--- src/rtl/serializer_pkg.sv ---
// Shared definitions for the parallel-to-serial transmitter.
// Holds the FSM state encoding used by serializer.
package serializer_pkg;

  typedef enum logic {
    st_idle  = 1'b0,
    st_shift = 1'b1
  } state_t;

  localparam int default_bus_width = 8;

endpackage : serializer_pkg

--- src/rtl/serializer_reg.sv ---
// Generic enabled register with asynchronous active-low clear.
// Used as the serializer shift register; the caller supplies the next value.
module serializer_reg #(
  parameter int width = 8
) (
  input  logic             clk,
  input  logic             rst,
  input  logic             en,
  input  logic [width-1:0] d,
  output logic [width-1:0] q
);

  // NOTE: the data register is cleared on reset as well, so the serial line
  // never shows stale word bits after an aborted frame.
  always_ff @(posedge clk or negedge rst) begin
    if (!rst) begin
      q <= '0;
    end else if (en) begin
      // NOTE: non-blocking so every flop samples pre-edge values.
      q <= d;
    end
  end

endmodule : serializer_reg

--- src/rtl/serializer.sv ---
// Parallel-to-serial transmitter: loads a word on a valid/ready handshake and
// shifts it out MSB first, one bit per enable tick, pulsing done at the end.
module serializer
  import serializer_pkg::*;
#(
  parameter int bus_width   = default_bus_width,
  parameter int counter_reg = $clog2(bus_width)
) (
  input  logic                 clk,
  input  logic                 rst,
  input  logic                 enable,
  input  logic                 p_valid,
  input  logic [bus_width-1:0] p_data,
  output logic                 p_ready,
  output logic                 s_data,
  output logic                 busy,
  output logic                 done
);

  localparam logic [counter_reg-1:0] last_count = counter_reg'(bus_width - 1);

  state_t                 state;
  state_t                 state_next;
  logic [counter_reg-1:0] count;
  logic                   load;
  logic                   shift_tick;
  logic                   last_tick;
  logic [bus_width-1:0]   sr_q;
  logic [bus_width-1:0]   sr_d;

  always_ff @(posedge clk or negedge rst) begin
    if (!rst) begin
      state <= st_idle;
    end else begin
      state <= state_next;
    end
  end

  always_comb begin
    // NOTE: every output gets a default first so no path infers a latch.
    state_next = state;
    p_ready    = 1'b0;
    busy       = 1'b0;
    load       = 1'b0;
    shift_tick = 1'b0;
    last_tick  = 1'b0;
    case (state)
      st_idle: begin
        // Enable is deliberately ignored here; a load beats a same-cycle tick.
        p_ready = 1'b1;
        if (p_valid) begin
          load       = 1'b1;
          state_next = st_shift;
        end
      end
      st_shift: begin
        busy = 1'b1;
        if (enable) begin
          if (count == last_count) begin
            last_tick  = 1'b1;
            state_next = st_idle;
          end else begin
            shift_tick = 1'b1;
          end
        end
      end
      default: state_next = st_idle;
    endcase
  end

  assign sr_d   = load ? p_data : {sr_q[bus_width-2:0], 1'b0};
  assign s_data = busy & sr_q[bus_width-1];

  serializer_reg #(
    .width(bus_width)
  ) u_shift_reg (
    .clk(clk),
    .rst(rst),
    .en (load | shift_tick),
    .d  (sr_d),
    .q  (sr_q)
  );

  always_ff @(posedge clk or negedge rst) begin
    if (!rst) begin
      count <= '0;
    end else if (load) begin
      count <= '0;
    end else if (shift_tick) begin
      count <= count + counter_reg'(1);
    end
  end

  // Done is high only in the cycle after the final tick, when already idle.
  always_ff @(posedge clk or negedge rst) begin
    if (!rst) begin
      done <= 1'b0;
    end else begin
      done <= last_tick;
    end
  end

endmodule : serializer
--- config.mk ---
export PLATFORM = asap7
export DESIGN_NAME = serializer
export DESIGN_NICKNAME = d
export VERILOG_FILES = /design/src/rtl/serializer_pkg.sv /design/src/rtl/serializer_reg.sv /design/src/rtl/serializer.sv
export SDC_FILE = /design/constraint.sdc
export NUM_CORES = 1
export LEC_CHECK = 0
export ABC_AREA = 1
export BUFFER_PORTS_ARGS = -buffer_cell BUFx4_ASAP7_75t_R
export CAP_MARGIN = 0
export CORE_MARGIN = 1
export CORE_UTILIZATION = 50
export CORNER = WC
export CTS_CLUSTER_SIZE = 24
export DETAILED_ROUTE_END_ITERATION = 10
export PLACE_DENSITY = 0.74
export SYNTH_ARGS = -nofsm -noshare
export SYNTH_HDL_FRONTEND = slang
export SYNTH_SLANG_ARGS = --single-unit
--- constraint.sdc ---
# times in ps, capacitances in fF
create_clock -name clk -period 970 [get_ports clk]
set_input_delay 145.5 -clock clk [delete_from_list [all_inputs] [get_ports clk]]
set_output_delay 145.5 -clock clk [all_outputs]
set_load 2 [all_outputs]
== After elaboration in Yosys (flattened, before gate mapping) ==
Index checks and enable logic that the tools add are counted.
Cells by class
  bitwise operators: 3
  $add $sub $neg: 1
  muxes and demuxes: 15
  equality and inequality tests: 1
  reduce and logical (&&, ||, !) cells: 1
Operators by type and width (number)
  1-bit 2-to-1 mux: 11
  8-bit 2-to-1 mux: 1
  3-bit 2-to-1 mux: 2
  3-bit by 1-bit adder with 3-bit output (second input constant): 1
  3-bit == test (second input constant): 1
  1-bit case mux with 2 select lines: 1
  2-bit nonzero test: 1
  1-bit bitwise AND: 1
  1-bit inverter: 1
  1-bit bitwise OR: 1
Word-level totals
  register bits: 13
  logic and storage cells: 25
  output and inout bits: 4

== Logic depth before layout (Yosys ltp) ==
Gate-level depths: netlist (run 1).
  depth in word-level cells: 6
  depth in mapped cells: 6
  depth with buffers taken out: 6

== Hierarchy ==
Synthesis (run 1) repeated with hierarchy kept, for this count alone.
Unflattened totals
  cells, all modules: 82
  area total of the unflattened synthesis: 11.343 µm²
By module, submodules not included
  serializer: times used 1, sequential area each 1.895 µm², area an instance 5.759 µm², cells an instance 47
  serializer_reg: times used 1, sequential area each 3.033 µm², area an instance 5.584 µm², cells an instance 35

== Worst setup path after synthesis (run 1) ==
Ideal clock, no wire load.
  path type: reg-to-reg
  start point: register state
  end point: register u_shift_reg.q[7]
  library setup time: 35.9 ps
  buffers on the path: 1
  slack: 627.8 ps
  arrival: 306.2 ps
  stages on the path, launching flop included: 7
  clock period less this slack: 342.2 ps
  cells stage by stage: DFFASRHQNx1 -> BUFx6f -> NOR2x2 -> INVx3 -> OAI21x1 -> NOR2x1 -> NOR2x1
On the way
  cells in the longest elaborated chain, start to end: 2
  elaborated cells on any way between the ends: 4
  those cells by class: mux (3); bitwise (1)
Ends and longest elaborated chain
  start, declared: RTL line serializer.sv:22  | state_t state;
  start signal, assigned: RTL line serializer.sv:33  | state <= st_idle;
  start signal, assigned: RTL line serializer.sv:35  | state <= state_next;
  1-bit 2-to-1 mux: RTL line serializer.sv:47  | case (state)
  8-bit 2-to-1 mux / 1-bit bitwise OR (equally long branches): RTL line serializer.sv:71, serializer.sv:79
  end signal, assigned: RTL line serializer_reg.sv:17  | q <= '0;
  end signal, assigned: RTL line serializer_reg.sv:20  | q <= d;
  end, declared: RTL line serializer_reg.sv:10  | output logic [width-1:0] q
Several ways; a longest one is shown, not always the timed one.
A chain may end at the register's enable or synchronous reset.

== Worst setup path after layout (run 1) ==
  start point: register state
  end point: output s_data
On the way
  cells in the longest elaborated chain, start to end: 2
Ends and longest elaborated chain
  1-bit 2-to-1 mux: RTL line serializer.sv:47
  1-bit bitwise AND: RTL line serializer.sv:72  | assign s_data = busy & sr_q[bus_width-1];
  end, declared: RTL line serializer.sv:15  | output logic s_data,
Every way passes these cells.

==> metrics list, run 1 <==
* Outcome: complete, no violations
* Kind of start point of the critical path: flip-flop
* Top-count cell post-synth: NAND2x1
* Antenna-violating nets left: 0
* Number of pins with negative max-slew slack in the final report: 0
- The die is 6.84 um tall.
- Static timing analysis puts the maximum clock frequency at 2.11 GHz.
* Aggregate negative setup slack: 0 ps
- Placer Congestion: 0.492
* Violation count after the first detailed-routing iteration: 20
* Count of distinct cell types in the synthesized netlist: 17
- Port buffering added 15 buffers.
- Worst slew margin relative to its limit: 42.2%
* Prevailing post-synth register cell: DFFASRHQNx1
* Place WS: 550 ps
- At the end of the flow, the number of nets in the layout was 129.
- STA classifies the critical path endpoint as an output port.
* Max rail drop VDD: 1640 uV
* Via count normalized by instance count: 5.09
- Entering global routing, the biggest net connects 14 pins.
- For this run, the number of Yosys warnings is 1.
- Num rows: 17
- Die footprint: 46.8 um2
- Synthesized area: 11.7 um2
- Slew @ Worst Pin: 185 ps
- The later pin in the worst-skew pair is clocked with a latency of 61 ps.
- Mean instance size in the synthesized netlist: 0.135 um2
- The tightest hold path in the finished design has a slack of 83.0 ps.
- Setup slack on the critical path of the routed design comes to 497 ps.
- The endpoint identified for the worst register-to-register timing path is u_shift_reg.q[3].
- Required time of the critical path: 825 ps
- Of all cell types, the one taking the most synthesized area is DFFASRHQNx1.
- During I/O placement, the number of pins put on the boundary was 16.
- For this run, asynchronously set or reset flops after synthesis account for 100%.
- Counting cells, the worst reg-to-reg path comes to 5.
- In this run the worst path has a maximum fanout of 12.
* Initial core utilization: 53.1%
- # H-tree levels: 1
* Category of the critical setup timing path: flip-flop to output port
* Top-area cell type share of the netlist area: 42.0%
* Clock Path Buffers: 2
- Global-route total usage across every layer: 5.61%
- Final core utilization: 67.0%
- Final number of setup-violating endpoints: 0
- Width of the die: 6.84 um
* Wire length of the first global-routing pass: 342 um
* Num Clock Sinks: 13
- Gate count after technology mapping: 87
* Number of cells upsized or downsized after cts: 0
* CTS buffer count: 3
- Post-CTS timing repair inserted 0 buffers for setup.
- Non-filler instance count after layout: 150
- R2r setup slk: 547 ps
- For this run the aggregate overflow at the end of global routing stands at 0.
- In this run the worst hold path is classified as primary input to async pin.
* Startpoint of the most critical register-to-register path: state
* Post-Route Skew: 4.55 ps
- Post-route DRC violation count: 0
- First drt pass iteration count: 2
- Routed wirelength normalized by instance count: 1.25 um
- Antenna fix cells: 0
- Sequential elements use 42.0% of the synthesized area.
- Ranking of synthesized cells by area: DFFASRHQNx1, NAND2x1, AOI21x1
- For this block, the routed nets add up to 187 um of wire.
- Leak Pwr: 141 nW
- Hold repair after CTS inserted 0 buffers.
- The final route contains 763 vias.
* Clock edge transition at the registers on the reported setup and hold paths: 37 ps
- Synthesis-to-finish area growth: 26.0%
* Number of storage elements in the synthesis netlist: 13
* Number of failing hold endpoints at the final stage: 0
- Number of cells after detailed placement: 146
* # Max-Cap Violations: 0
- Arr. time, crit path: 328 ps
- Setup repair after global routing left no endpoint under its margin.
* Most frequent cells after synthesis: NAND2x1, DFFASRHQNx1, INVx1, AOI21x1
- Dividing total power by cell area gives a power density of 4340 nW/um2.
- Sum of net half-perimeters after detailed placement: 151 um
- Vias in the first global route: 748
- Fraction of final layout cells with drive strength greater than 1: 26.7%
- Standard cell core area: 22.1 um2
- The root buffer cell chosen for the clock tree is BUFx2.
* CTS tree: done
- Final Critical Period: 473 ps
- The worst path uses 48.8% of the clock period.
[how the worst max path moves through the flow]
stage / slack (ps) / cells after the start / start / endpoint
3_3_place_gp: 556 / 5 / state / u_shift_reg.q[4]
5_1_grt: 482 / 2 / state / s_data
2_1_floorplan: 628 / 6 / state / u_shift_reg.q[7]
6_report: 497 / 2 / state / s_data
3_5_place_dp: 550 / 5 / state / u_shift_reg.q[4]
4_1_cts: 494 / 2 / state / s_data
[state kept, by name, summed over array words and instances, names as in the netlist]
register / count
u_shift_reg.q: 8
count: 3
done: 1
state: 1
[critical path: stages (launching register included)]
cell and delay, ps:
DFFASRHQNx1 167, NOR2x1 46, BUFx4 53
[metal layers]
layer,GRT usage (%),vias up,wire length (um)
M7,0,-,0
M6,0,0,0
M5,3.15,0,10
M4,2.14,10,15
M3,9.36,40,84
M2,13.2,400,76
M1,-,313,-
[logic make-up after synthesis]
| group | Yosys count | synth area share, % |
|---|---|---|
| AOI/OAI and AO/OA | 17 | 16.7 |
| buffers and inverters | 16 | 8.46 |
| other | 1 | 0.373 |
| and+or+nand+nor | 40 | 32.5 |
| DFF | 13 | 42.0 |
[per-stage QoR]
stage | total power, mW | instance area, um2
3_3_place_gp | 0.0572 | 14.5
6_report | 0.0641 | 14.8
4_1_cts | 0.0645 | 14.8
3_5_place_dp | 0.0574 | 14.5
5_1_grt | 0.0669 | 14.8
2_1_floorplan | 0.0529 | 12.2
[placed cells by master, fill, tap and decap left out]
master / synthesis / final
OR3x1: 1 / 1
AND2x2: 6 / 6
INVx5: 1 / 1
TIEHIx1: 1 / 13
INVx3: 1 / 1
AND3x1: 6 / 6
DFFASRHQNx1: 13 / 13
INVx1: 12 / 12
NOR2x2: 2 / 2
AOI21x1: 9 / 9
NOR3x1: 1 / 1
BUFx2: 0 / 4
BUFx4: 0 / 15
OAI21x1: 7 / 7
NOR2x1: 7 / 7
AO21x1: 1 / 1
NAND2x2: 2 / 2
NAND2x1: 15 / 15
[area by class of cell]
| type | instances | area [um2] |
|---|---|---|
| fill | 125 | 7.29 |
| timing repair buffer | 15 | 1.53 |
| tap | 34 | 0.991 |
| multi-input combinational | 57 | 5.76 |
| tie | 13 | 0.569 |
| clock buffer | 4 | 0.292 |
| sequential | 13 | 4.93 |
| inverter | 14 | 0.700 |
[power by group]
part / switching [mW] / internal, mW
clock: 0.00390 / 0.00325
combinational: 0.0177 / 0.0140
sequential: 0.00582 / 0.0193
(Power assumes the default switching activity.)
==> run 2: changes to the inputs <==
ABC_AREA = 0   (was 1)
CORE_UTILIZATION = 48   (was 50)
PLACE_DENSITY = 0.75   (was 0.74)
clock period = 380 ps   (was 970 ps; I/O delays follow)
==> run 2 against run 1 <==
Register-to-register slack lost 510 ps. Clock skew increased by 1.4 ps. Sequential share of layout area up 3.6 points. Sequential cell count did not move. First-iteration DRC count decreased by 85%. Critical path type unchanged. Largest cell class is now flip-flops and latches. Highest routed layer unchanged.
==> metrics list, run 2 <==
- Outcome: complete, no violations
- Vias in the first global route: 700 (-6.4%)
- The core occupancy in the finished layout was 68.8% (+1.9 points).
* # H-tree levels: 1 (unchanged)
* Total number of nets in the final design: 109 (-16%)
- By instance count, the leading cell after synthesis is DFFASRHQNx1.
- The number of flip-flops in the largest register came to 8 (unchanged).
* Placer Congestion: 0.487 (-1.1%)
- Antenna-violating nets left: 0 (unchanged)
* Total area of multi-input combinational cells: 4.34 um2 (-25%)
* Clock edge transition at the registers on the reported setup and hold paths: 40 ps (+3 ps)
* Startpoint of the worst setup timing path: state
- Number of top-level design ports: 16 (unchanged)
* Most frequent cells after synthesis: DFFASRHQNx1, NAND2x1, INVx1, OA211x2, AOI21x1
* Category of the critical setup timing path: flip-flop to output port
- Fraction of final layout cells with drive strength greater than 1: 40.6% (+14 points)
- The number of rows in the core area is 16 (-1).
* Final number of setup-violating endpoints: 0 (unchanged)
* CTS tree: done
- The worst-margin pin slew came to 77.6 ps (-107 ps).
* Width of the die: 6.53 um (-4.5%)
- R2r setup slk: 40 ps (-507 ps)
* Root buffer cell: BUFx2
* Final clock period utilization by the worst path: 94.5%
- The area of the core came to 19.4 um2 (-12%).
- The routed via count divided by cell count is 5.54 (+8.9%).
* Max rail drop VDD: 4590 uV (+180%)
* Prevailing post-synth register cell: DFFASRHQNx1
* First drt pass iteration count: 2 (unchanged)
- Post-route DRC violation count: 0 (unchanged)
* Mean instance size in the synthesized netlist: 0.154 um2 (+14%)
- Filler cell count in the final layout: 95 (-24%)
- Capturing point of the worst reg2reg path: u_shift_reg.q[2]
* Critical path capture point: busy
- The number of warnings issued by yosys was 1 (unchanged).
- Sequential cell area: 4.93 um2 (unchanged)
* Place WS: 41.8 ps (-508 ps)
- The async set-reset flop share out of synthesis is 100% (unchanged).
- The sum of net half-perimeters after detailed placement is 128 um (-16%).
* Height of the die: 6.53 um (-4.5%)
- Top-area cell type share of the netlist area: 49.9% (+7.9 points)
- Setup repair after global routing left no endpoint under its margin.
* Post-detailed-routing wire length: 161 um (-14%)
- Number of pins with negative max-slew slack in the final report: 0 (unchanged)
- Relative to the synthesized area, the layout overhead comes to 35.0%.
* Aggregate negative setup slack: 0 ps (unchanged)
* Global route overflow: 0 (unchanged)
* Global-route total usage across every layer: 5.39% (-0.21 points)
- STA classifies the critical path endpoint as an output port.
* Hold WC Path Type: primary input to async pin
- The total of flip-flops plus latches after synthesis is 13 (unchanged).
* Clk Latency, worst-skew pair: 63 ps (+2 ps)
- Registers with the most flip-flops: u_shift_reg.q x8, count x3
* Area of all placed cells without fillers: 13.3 um2 (-9.8%)
* Wire length of the first global-routing pass: 280 um (-18%)
- The top fanout value on the critical path was 6 (-6).
* Routed wirelength normalized by instance count: 1.26 um (+0.89%)
- Required time of the critical path: 323 ps (-502 ps)
* Synthesized area: 9.87 um2 (-16%)
- The biggest area contributor in the post-synthesis netlist is DFFASRHQNx1.
* Startpoint of the most critical register-to-register path: count[1]
- Worst slew margin relative to its limit: 75.7% (+34 points)
- The initial core utilization came to 51.0% (-2.2 points).
- Most common cell after layout, fill and taps aside: BUFx4
- Via count: 709 (-7.1%)
* Max Freq: 2.79 GHz
* Post-CTS Setup Inserts: 0 (unchanged)
* Clock Path Buffers: 2 (unchanged)
* Highest-count cells in the layout ignoring fill and taps: BUFx4, DFFASRHQNx1, TIEHIx1
- # Max-Cap Violations: 0 (unchanged)
- Ranking of synthesized cells by area: DFFASRHQNx1, OA211x2, NAND2x1
- CTS buffer count: 3 (unchanged)
- Num Clock Sinks: 13 (unchanged)
* Leak Pwr: 124 nW (-12%)
* Violation count after the first detailed-routing iteration: 3 (-85%)
- Arr. time, crit path: 302 ps (-26 ps)
- Number of buffers added on ports: 15 (unchanged)
- The hold violation total from the final report was 0 (unchanged).
* Antenna fix cells: 0 (unchanged)
* Final Critical Period: 359 ps
- Kind of start point of the critical path: flip-flop
- Die footprint: 42.7 um2 (-8.8%)
- The share of synthesized area occupied by flip-flops and latches is 49.9% (+7.9 points).
- The register with the most flip-flops in the final layout is u_shift_reg.q.
* Gate count after technology mapping: 64 (-26%)
* Post-Route Skew: 5.96 ps (+1.41 ps)
* Number of cell instances on the worst register-to-register path: 4 (-1)
* Dpl cell area: 12.8 um2 (-11%)
* Maximum number of pins on one net before global-route repair: 14 (unchanged)
- Count of distinct cell types in the synthesized netlist: 22 (+5)
- The power per cell area is 13300 nW/um2 (+210%).
- Minimum setup slack in the final design: 21.0 ps (-476 ps)
[run 2: cell families (layout without fill, tap and decap cells)]
logic type	count (synthesis)	count (layout)	share of synthesized area [%]
flip-flops	13	13	49.9
other	1	13	0.443
AO/OA/AOI/OAI	21	21	25.4
buffers and inverters	10	30	5.61
AND/OR/NAND/NOR	19	19	18.6
[run 2: how the worst min path moves through the flow]
stage	startpoint	endpoint	slack [ps]	depth (start not counted)
after floorplan	rst	count[0]	29	0
after global placement	rst	u_shift_reg.q[5]	66	1
after detailed placement	rst	u_shift_reg.q[4]	67	1
after CTS	p_valid	count[2]	14	2
after global routing	rst	u_shift_reg.q[4]	12	2
final	rst	u_shift_reg.q[4]	14	2
[run 2: what timing repair did]
action,CTS,global route
resized for setup,0,0
hold buffers,1,0
endpoints found under the hold margin,13,0
[run 2: critical path, cell delays in order (launching register included)]
cell and delay, ps:
DFFASRHQNx1 119, BUFx2 55, INVx3 23, BUFx4 41
[run 2: final cells by class]
type / count / area share (%)
Inverter: 8 / 2.84
Tap cell: 32 / 7.00
Multi-Input combinational cell: 40 / 32.6
Sequential cell: 13 / 37.0
Tie cell: 13 / 4.27
Clock buffer: 4 / 3.17
Timing Repair Buffer: 18 / 13.1
[run 2: report_power, final]
part,internal (mW),switching (mW)
clock,0.0149,0.0105
sequential,0.0540,0.0115
combinational,0.0445,0.0417
total,0.113,0.0637
[run 2: layer usage]
metal	vias up	wire, um	track usage [%]
M7	-	0	0
M6	0	0	0
M5	0	8	3.07
M4	14	19	2.90
M3	45	76	10.3
M2	380	57	10.4
M1	270	-	-
[run 2: per-stage QoR]
step	cells	hold slack, ps	total power, mW
floorplan	76	28.8	0.134
global route	128	12.0	0.184
finish	128	14.1	0.177
CTS	128	14.3	0.178
global placement	123	66.4	0.152
detailed placement	123	66.7	0.153
==> run 3: changes to the inputs <==
CORE_UTILIZATION = 50   (was 48)
clock period = 427 ps   (was 380 ps; I/O delays follow)
==> run 3 against run 2 <==
Die area fell by 2.8%. Worst setup slack improved by 39 ps. Sequential cell count is the same. Hold slack improved by 10 ps. Clock-buffer cell count unchanged. Non-clock buffer count decreased by 1. Cell area down 1.5%. Critical path depth stayed put. Combinational power fell by 16%. Register-to-register slack better by 36 ps. Critical endpoint is now s_data.
==> metrics list, run 3 (synthesis results as in run 2) <==
- The setup-violating endpoint count in the final report is 0 (unchanged).
- Post-route DRC violation count: 0 (unchanged)
- Post-detailed-routing wire length: 164 um (+1.9%)
- Number of buffers added on ports: 15 (unchanged)
- Max rail drop VDD: 4360 uV (-5.1%)
- After layout, the worst path uses 85.9% of the clock period.
- The worst hold-check slack was 24.4 ps (+10.3 ps).
* # H-tree levels: 1 (unchanged)
* # Max-Cap Violations: 0 (unchanged)
- The post-CTS setup-driven buffer insertion count came to 0 (unchanged).
* Clock Path Buffers: 2 (unchanged)
- The worst-case clock skew was 5.20 ps (-0.759 ps).
- Initial core utilization: 52.2% (+1.3 points)
- Slew @ Worst Pin: 96.1 ps (+18.5 ps)
- The sum of net half-perimeters after detailed placement came to 129 um (+1.0%).
- The TritonCTS buffer count is 3 (unchanged).
* Place WS: 77.8 ps (+36.0 ps)
- The number of vias in the routed layout is 687 (-3.1%).
- Startpoint of the most critical register-to-register path: count[0]
- u_shift_reg.q holds more flip-flops than any other register.
* Number of cells after detailed placement: 122 (-0.81%)
- In this run the critical register-to-register path is captured at u_shift_reg.q[4].
- Arr. time, crit path: 303 ps (about the same)
- The total negative setup slack came to 0 ps (unchanged).
- Number of flip-flops in the largest register: 8 (unchanged)
- The largest registers in the layout are u_shift_reg.q x8, count x3.
- The number of standard cells in the layout, taps in and fillers out came to 127 (-0.78%).
- Worst-path maximum fanout: 5 (-1)
- The count of antenna-violating nets left after detailed routing came to 0 (unchanged).
- The final weighted congestion in routability-driven placement came to 0.479 (-1.6%).
- The library cell used most frequently in the layout, excluding fill and tap cells, is BUFx4.
- Global route overflow: 0 (unchanged)
- Setup repair after global routing left no endpoint under its margin.
- TritonCTS built the clock tree.
- P per Cell Area: 11400 nW/um2 (-14%)
- Filler cell count in the final layout: 99 (+4.2%)
* Global-route total usage across every layer: 5.47% (+0.082 points)
* Number of pins with negative max-slew slack in the final report: 0 (unchanged)
- The routed via count divided by cell count was 5.41 (-2.3%).
- The first-pass GRT wire length came to 290 um (+3.6%).
- Kind of start point of the critical path: flip-flop
* Fraction of final layout cells with drive strength greater than 1: 40.0% (-0.62 points)
- Number of hold buffers added after cts: 0 (-1)
* Vias in the first global route: 693 (-1.0%)
- Height of the die: 6.44 um (-1.4%)
* Category of the critical setup timing path: flip-flop to output port
- The clock period could shrink to 367 ps.
- Crit. End Element: output port
- Synthesis-to-finish area growth: 32.9%
* Hold WC Path Type: primary input to async pin
* Clock edge transition at the registers on the reported setup and hold paths: 37 ps (-2 ps)
* Maximum number of pins on one net before global-route repair: 14 (unchanged)
* Outcome: complete, no violations
* Die footprint: 41.5 um2 (-2.8%)
- The count of cells resized by post-cts repair was 0 (unchanged).
- Violation count after the first detailed-routing iteration: 17 (+14)
- The number of rows in the core area came to 16 (unchanged).
- Max Freq: 2.73 GHz
- Number of failing hold endpoints at the final stage: 0 (unchanged)
- Leak Pwr: 119 nW (-3.4%)
- Clk Latency, worst-skew pair: 61 ps (-2 ps)
* Width of the die: 6.44 um (-1.4%)
- Required time of the critical path: 363 ps (+40 ps)
- R2r setup slk: 76 ps (+36 ps)
- The minimum setup slack in the final design came to 60.4 ps (+39.4 ps).
- Total number of nets in the final design: 108 (-0.92%)
- Num Clock Sinks: 13 (unchanged)
- The library cells used most frequently in the layout, excluding fill and tap cells, are BUFx4, DFFASRHQNx1, TIEHIx1.
- The first-pass iteration count of the detailed router was 2 (unchanged).
- In this run the clock root is driven by a BUFx2.
- Worst slew margin relative to its limit: 70.0% (-5.8 points)
- Routed wirelength normalized by instance count: 1.29 um (+2.7%)
- The count of inserted antenna diode cells is 0 (unchanged).
* Standard cell core area: 18.9 um2 (-2.4%)
- Number of cell instances on the worst register-to-register path: 4 (unchanged)
- The number of placed I/O pins came to 16 (unchanged).
[run 3: changes by cell type in the layout (fill, tap and decap cells not counted)]
cell	delta
BUFx10	-1
[run 3: worst max-delay path by stage]
stage	start	endpoint	slack, ps	cells after the start
after floorplan	count[0]	u_shift_reg.q[0]	74	5
after global placement	count[0]	u_shift_reg.q[6]	84	4
after detailed placement	count[0]	u_shift_reg.q[4]	78	4
after CTS	state	s_data	60	3
after global routing	state	s_data	50	3
final	state	s_data	60	3
[run 3: power breakdown]
group	internal [mW]	switching, mW
sequential	0.0481	0.0130
combinational	0.0388	0.0340
clock	0.00738	0.00887
[run 3: layout make-up]
class	instances	area [um2]	area share, %
clock buffer	4	0.292	2.22
tie	13	0.569	4.33
sequential	13	4.93	37.6
timing repair buffer	17	1.68	12.8
tap	32	0.933	7.11
multi-input combinational	40	4.34	33.1
inverter	8	0.379	2.89
[run 3: per-layer routing]
layer,GRT usage [%],part of all wire [%],wire length (um),up-vias
M5,3.00,6.7,11,0
M2,10.9,37,61,374
M4,1.72,4.9,8,16
M3,11.2,50,82,29
M1,-,-,-,268
M6,0,0,0,0
M7,0,0,0,-
[run 3: critical path: stages (launching register included)]
cell and delay [ps]:
DFFASRHQNx1 130, BUFx2 55, NOR2x1 18, BUFx4 39
[run 3: stage by stage]
| stage | util, % | area, um2 | power (mW) |
|---|---|---|---|
| 2_1_floorplan | - | 10.4 | 0.119 |
| 3_3_place_gp | 67.5 | 12.8 | 0.134 |
| 3_5_place_dp | 67.5 | 12.8 | 0.135 |
| 4_1_cts | 69.1 | 13.0 | 0.151 |
| 5_1_grt | 69.4 | 13.1 | 0.157 |
| 6_report | 69.4 | 13.1 | 0.150 |
